### config.mk
export PLATFORM = ihp-sg13g2
export DESIGN_NAME = lcd_update_arbiter
export DESIGN_NICKNAME = d
export VERILOG_FILES = /design/src/rtl/lcd_update_arbiter.sv
export SDC_FILE = /design/constraint.sdc
export NUM_CORES = 1
export LEC_CHECK = 0
export BUFFER_PORTS_ARGS = -buffer_cell sg13g2_buf_1
export CAP_MARGIN = 20
export CORE_MARGIN = 20
export CORE_UTILIZATION = 49
export CTS_CLUSTER_DIAMETER = 40
export DETAILED_ROUTE_END_ITERATION = 16
export GPL_TIMING_DRIVEN = 0
export PLACE_DENSITY = 0.77
export REMOVE_ABC_BUFFERS = 1
export SETUP_SLACK_MARGIN = 0.4
export SLEW_MARGIN = 20
export SYNTH_ARGS = -nofsm -noshare
export SYNTH_HDL_FRONTEND = slang
export SYNTH_SLANG_ARGS = --single-unit
### constraint.sdc
create_clock -name clk -period 14.48 [get_ports clk]
set_input_delay 2.172 -clock clk [delete_from_list [all_inputs] [get_ports clk]]
set_output_delay 2.172 -clock clk [all_outputs]
set_load 0.02 [all_outputs]
### src/rtl/lcd_update_arbiter.sv
// lcd_update_arbiter: decides which text goes to the 2x16 LCD driver.
// RX echoes pre-empt sensor updates and are then held on screen for
// HOLD_CYCLES before sensor updates resume. A missing lcd_done is
// caught by a watchdog.
module lcd_update_arbiter #(
  parameter int HOLD_CYCLES  = 50_000_000,
  parameter int DONE_TIMEOUT = 1_000_000
) (
  input  logic         clk,
  input  logic         rst,
  input  logic         rx_req,
  input  logic [127:0] rx_row1,
  input  logic         sens_req,
  input  logic [127:0] sens_row1,
  input  logic [127:0] sens_row2,
  input  logic         lcd_busy,
  input  logic         lcd_done,
  output logic         lcd_start,
  output logic [127:0] lcd_row1,
  output logic [127:0] lcd_row2,
  output logic         rx_ovf,
  output logic         lcd_err,
  output logic [1:0]   state_o
);

  localparam int HW = (HOLD_CYCLES  > 1) ? $clog2(HOLD_CYCLES)  : 1;
  localparam int TW = (DONE_TIMEOUT > 1) ? $clog2(DONE_TIMEOUT) : 1;
  localparam logic [HW-1:0] HOLD_LAST = HW'(HOLD_CYCLES - 1);
  localparam logic [TW-1:0] TO_LAST   = TW'(DONE_TIMEOUT - 1);
  localparam logic [127:0]  ROW1_RST  = "  Cold Storage  ";
  localparam logic [127:0]  ROW2_RST  = "     Welcome    ";

  typedef enum logic [1:0] {S_IDLE = 2'd0, S_LOAD = 2'd1, S_WAIT = 2'd2, S_HOLD = 2'd3} state_t;

  state_t        state;
  logic          src_rx;
  logic [127:0]  rx_buf, sens_buf1, sens_buf2;
  logic          rx_pend, sens_pend;
  logic [HW-1:0] hold_cnt;
  logic [TW-1:0] to_cnt;
  logic          fire, rx_fire, sens_fire;

  assign fire      = (state == S_LOAD) && !lcd_busy;
  assign rx_fire   = fire && src_rx;
  assign sens_fire = fire && !src_rx;
  assign state_o   = state;

  // Request capture: a new request always wins over a same-cycle consume.
  // Overflow only counts when an undisplayed RX text is really lost.
  always_ff @(posedge clk or posedge rst) begin
    if (rst) begin
      rx_buf    <= '0;
      sens_buf1 <= '0;
      sens_buf2 <= '0;
      rx_pend   <= 1'b0;
      sens_pend <= 1'b0;
      rx_ovf    <= 1'b0;
    end else begin
      if (rx_req) begin
        rx_buf  <= rx_row1;
        rx_pend <= 1'b1;
        if (rx_pend && !rx_fire) rx_ovf <= 1'b1;
      end else if (rx_fire) begin
        rx_pend <= 1'b0;
      end
      if (sens_req) begin
        sens_buf1 <= sens_row1;
        sens_buf2 <= sens_row2;
        sens_pend <= 1'b1;
      end else if (sens_fire) begin
        sens_pend <= 1'b0;
      end
    end
  end

  // Arbitration FSM. IDLE/HOLD also look at the raw request pulses so a
  // request reaches lcd_start two cycles later (capture+LOAD, then fire).
  always_ff @(posedge clk or posedge rst) begin
    if (rst) begin
      state     <= S_IDLE;
      src_rx    <= 1'b0;
      lcd_start <= 1'b0;
      lcd_row1  <= ROW1_RST;
      lcd_row2  <= ROW2_RST;
      lcd_err   <= 1'b0;
      hold_cnt  <= '0;
      to_cnt    <= '0;
    end else begin
      lcd_start <= 1'b0;
      case (state)
        S_IDLE: begin
          if (rx_pend || rx_req) begin
            state  <= S_LOAD;
            src_rx <= 1'b1;
          end else if (sens_pend || sens_req) begin
            state  <= S_LOAD;
            src_rx <= 1'b0;
          end
        end
        S_LOAD: begin
          if (!lcd_busy) begin
            lcd_row1  <= src_rx ? rx_buf : sens_buf1;
            if (!src_rx) lcd_row2 <= sens_buf2;
            lcd_start <= 1'b1;
            to_cnt    <= '0;
            state     <= S_WAIT;
          end
        end
        S_WAIT: begin
          if (lcd_done) begin
            to_cnt <= '0;
            if (src_rx) begin
              hold_cnt <= HOLD_LAST;
              state    <= S_HOLD;
            end else begin
              state <= S_IDLE;
            end
          end else if (to_cnt == TO_LAST) begin
            to_cnt  <= '0;
            lcd_err <= 1'b1;
            state   <= S_IDLE;
          end else begin
            to_cnt <= to_cnt + TW'(1);
          end
        end
        S_HOLD: begin
          // sensor updates stay pending here; only RX may cut the hold short
          if (rx_pend || rx_req) begin
            hold_cnt <= '0;
            src_rx   <= 1'b1;
            state    <= S_LOAD;
          end else if (hold_cnt == '0) begin
            state <= S_IDLE;
          end else begin
            hold_cnt <= hold_cnt - HW'(1);
          end
        end
        default: state <= S_IDLE;
      endcase
    end
  end

endmodule

* Yosys cells after proc, flatten, opt, wreduce, memory -nomap -nowiden
Cells that the tools add are included.
** Cells by class
- $add $sub $neg :: 2
- Eq/ne operators :: 12
- Muxes and demuxes :: 29
- Bitwise logic cells :: 3
- Reduce and logical (&&, ||, !) cells :: 24
** Operators by type and width (count)
- 128-bit two-way mux :: 1
- 26-bit two-way mux :: 4
- 20-bit two-way mux :: 3
- 26-bit one-hot mux with 2 select lines :: 1
- 20-bit one-hot mux with 2 select lines :: 1
- 26-bit zero test :: 1
- 26-bit by 1-bit subtractor with 26-bit output, second input constant :: 1
- 20-bit by 1-bit adder with 20-bit output, second input constant :: 1
- 20-bit equality test, second input constant :: 1
- 2-bit two-way mux :: 8
- 3-bit inequality test, second input constant :: 4
- 2-bit nonzero test :: 5
- 1-bit two-way mux :: 9
- 3-bit AND reduction :: 3
- 2-bit inequality test, second input constant :: 4
- 2-bit one-hot mux with 4 select lines :: 1
- 4-bit AND reduction :: 2
- 2-bit AND reduction :: 3
- 2-bit equality test, second input constant :: 2
- 1-bit logical AND :: 4
- 1-bit zero test :: 3
- 1-bit inverter :: 3
- 2-bit by 1-bit equality test with 1-bit output, second input constant :: 1
- 2-bit zero test :: 1
- 2 further kinds :: 3
** Word-level totals
- Bits in registers :: 694
- Input port bits :: 390
- Output and inout port bits :: 261
- Word-level logic and storage cells :: 84

* Depth between registers and ports, before layout
- Depth after elaboration :: 6
- Mapped depth :: 11
- Gate-level depth less buffers :: 6

* Worst setup path before layout
No wires, ideal clock.
- Path kind :: input to register
- From :: input port rx_req
- To :: register hold_cnt[10]
- Setup time :: 0.118 ns
- Arrival time :: 3.072 ns
- Data required time :: 14.362 ns
- Path slack :: 11.290 ns
- Stages :: 10
- Buffers on the path :: 4
- Cell sequence :: buf_4 or2_1 buf_1 nor2_1 o21ai_1 buf_4 or2_2 buf_8 nor3_2 mux2_1
** Between the ends
- Longest elaborated chain between the ends :: 3
- Elaborated cells between the ends (all ways) :: 5
- Those cells by class :: eq/ne (1); mux (2); reduce/logical (2)
** Ends and longest elaborated chain
- start, declared :: line 11 : input logic rx_req,
- 1-bit logical OR * :: line 128 : if (rx_pend || rx_req) begin
- 3-bit inequality test (no source line) / 26-bit two-way mux (equally long branches)
- 4-bit AND reduction (no source line) / 26-bit one-hot mux with 2 select lines (equally long branches)
- end signal, assigned :: line 135 : hold_cnt <= hold_cnt - HW'(1);
- end, declared :: line 39 : logic [HW-1:0] hold_cnt;
Every way passes the cells marked *; elsewhere a longest branch is shown, timed or not.
A chain may end at the register's enable or synchronous reset.

* Worst setup path in the final report
- From :: input port lcd_busy
- To :: register lcd_row2[91]
** Between the ends
- Longest elaborated chain between the ends :: 2
** Ends and longest elaborated chain
- start, declared :: line 16 : input logic lcd_busy,
- 1-bit inverter (no source line)
- 3-bit AND reduction (no source line)
- end signal, assigned :: line 103 : if (!src_rx) lcd_row2 <= sens_buf2;
- end, declared :: line 20 : output logic [127:0] lcd_row2,
Every way passes these cells.

==> metrics.txt <==
Starting Density=around 50%; grt total ovfl=0; Synth area leaders=dfrbpq_1 (65%), mux2_1 (18%), o21ai_1 (4.0%), nand2_1 (2.7%), a21oi_1 (1.7%); Max VDD drop=around 1.3 mV; GRT Overall Usage=a little under an eighth; failing checks=fanout limit; Placed Cells=3050; nets=around 3600; Die X=367 microns; vias per std cell=approximately 6.4; area delta synth->final=27.4%; Critical Path End=lcd_row2[91]; CTS tree=built; sequential power share=between 40% and 50%; CP arrival=between 4000 and 5000 ps; switching share of power=~23%; Setup Buffers After CTS=0; Slew @ Worst Pin=around 430 ps; final setup vio count=0; crit path time final=4700 ps; layout cell share with drive strength beyond 1=under 10%; FF-to-FF setup slack=between 10000 and 15000 ps; Synth top area share=64.8%; GPL Wtd Cong=between 0.6 and 0.7; io pins=about 650; CTS buffer count=171; die area=between 100000 and 150000 sq um; # diodes=0; Logic pwr share=between 15 and 20%; largest net degree at the start of global routing=17; multi-input logic area=approximately 16000 sq um; max-fanout violation count=1; start point of the critical path=lcd_busy; Metal2 Routed Length=about 70000 microns; unrepaired setup endpoints after global routing=false; antenna violations before repair=2; Final Hold Vio Count=0; Port Buffers=650; post-cts resize count=0; Max Fclk=213 MHz; Setup CP Type=in -> reg; element type at the critical path start=input pin; DR pass1 iterations=5; CP Max Fanout=8; Worst R2R End=lcd_row2[91]; DRT iter0 DRCs=approximately 1300; Worst-path clk slew=20 ps; Max-cap violations=0; vias in the first global route=about 22000; Synth area leader=dfrbpq_1; post-DP HPWL=96400 microns; Clk pwr share=a little under two fifths; Metal3 WL=just over 50000 microns; row count=between 80 and 90; cell with the most instances after synthesis=dfrbpq_1; status=complete, but fails checks; htree depth=5; Net Switching=approximately 1600 uW; Worst-Skew Late Latency=between 400 and 500 ps; register area share after synthesis=between 60 and 70%; synthesized flop and latch total=694; Syn Inst Count=between 2000 and 2500; cts-stage hold buffer count=0; fillers=between 4000 and 5000; clk_skew=about 34 ps; post-synth cell types=32; Worst Path Required=approximately 15000 ps; storage element area=roughly 34000 sq um; Critical Path End Type=flip-flop; final max-slew violation count=0; Metal4 WL=around 4900 microns; Post-synth top cells=dfrbpq_1 (694), mux2_1 (527), o21ai_1 (229); Ys Warns=1; Mapped Area=between 50000 and 60000 sq um; routed len/inst=around 38 microns; reg-to-reg startpoint=state_o[0]; pwr dens=roughly 110 nW/um^2; core area=between 100000 and 150000 sq um; first-pass GRT wire length=~180000 microns; Clock Path Buffers=4; n_taps=0; Detail Route Antenna Nets=0; crit share post-route=about 32%; Worst Reg-to-Reg Cells=14; root buffer cell=buf_16; Worst slew margin=between 80 and 90%; DRC violations left=0; Num Clock Sinks=just under 700; predominant post-synthesis flop cell=dfrbpq_1; Non-Filler Instances=between 3000 and 4000; Via Count=~21000; Die Span Y=between 300 and 400 microns; leak pwr=3.02 uW; total power=approximately 7100 uW; HP Class=reg -> reg; Pint=5480 uW; Syn Area/Cell=around 23 sq um; final wirelength=between 100000 and 150000 microns
==> power by group through the flow <==
stage          Combinational (uW)  Clock, uW  Sequential [uW]
2_1_floorplan                 581          0             3580
3_3_place_gp                 1200          0             3540
3_5_place_dp                 1080          0             3360
4_1_cts                      1090       2650             3350
5_1_grt                      1190       2730             3380
6_report                     1090       2650             3350
==> sequential cells by signal, summed over array words and instances, names as in the netlist, 2 cells and up <==
register	count
to_cnt	20
sens_buf1	128
lcd_row1	128
lcd_row2	128
sens_buf2	128
rx_buf	128
hold_cnt	26
state_o	2
==> layout make-up <==
type	count	share of cell area, %
sequential	694	50.9
inverter	117	0.954
multi-input combinational	1277	24.3
timing repair buffer	962	10.5
clock inverter	58	0.598
clock buffer	193	12.8
==> layout by cell type (no fill, tap or decap), types with 3 or more instances in the layout <==
cell type	count
buf_1	962
dfrbpq_1	694
mux2_1	527
o21ai_1	229
nand2_1	198
buf_16	182
inv_1	145
a21oi_1	101
nor2b_1	81
nor2_1	27
a21o_1	22
inv_2	22
nand3_1	12
a22oi_1	12
buf_8	11
and2_1	10
and4_1	8
nor4_1	8
inv_4	8
nand4_1	7
nor3_1	7
or2_1	6
nand2b_1	5
nor3_2	4
nor4_2	3
a221oi_1	3
==> worst max-delay path, cell delays in order <==
cell	delay, ps
buf_1	70
nand2b_1	70
buf_1	260
buf_1	260
buf_1	240
buf_1	190
buf_1	210
inv_1	110
nand2b_1	170
buf_1	220
buf_1	230
buf_1	270
buf_1	280
mux2_1	220
==> routing by layer <==
metal	global-route usage [%]	up-vias	part of all wire [%]
Metal1	-	10300	-
Metal2	30.8	10400	55
Metal3	16.9	608	41
Metal4	0.615	4	3.9
Metal5	0.0255	-	0.078
==> how the worst min path moves through the flow <==
stage              startpoint       endpoint  slack (ps)  depth (start not counted)
2_1_floorplan  sens_buf2[101]  lcd_row2[101]         260                          1
4_1_cts         sens_buf2[62]   lcd_row2[62]         270                          1
3_3_place_gp    sens_buf2[82]   lcd_row2[82]         270                          1
5_1_grt         sens_buf2[21]   lcd_row2[21]         120                          1
3_5_place_dp    sens_buf2[48]   lcd_row2[48]         260                          1
6_report        sens_buf2[56]   lcd_row2[56]         260                          1
==> per-stage QoR <==
step	cell area (sq um)	util, %	worst slack [ps]	TNS [ps]	hold WS [ps]
CTS	66800	63.6	9740	0	271
global placement	55600	52.9	-3350	-2021850	265
floorplan	50900	-	465	0	257
detailed placement	57900	55.1	9320	0	263
global route	66800	63.6	9660	0	125
finish	66800	63.6	9780	0	256
==> cells by family (layout without fill, tap and decap cells) <==
family / Yosys count / count (layout) / share of synthesized area, %
flip-flops: 694 / 694 / 64.8
multiplexers: 527 / 527 / 18.2
XOR/XNOR: 1 / 1 / 0.0277
AND/OR/NAND/NOR: 382 / 382 / 6.13
AO/OA/AOI/OAI: 367 / 367 / 6.57
buffers and inverters: 291 / 1330 / 4.18
(Power assumes the default switching activity.)
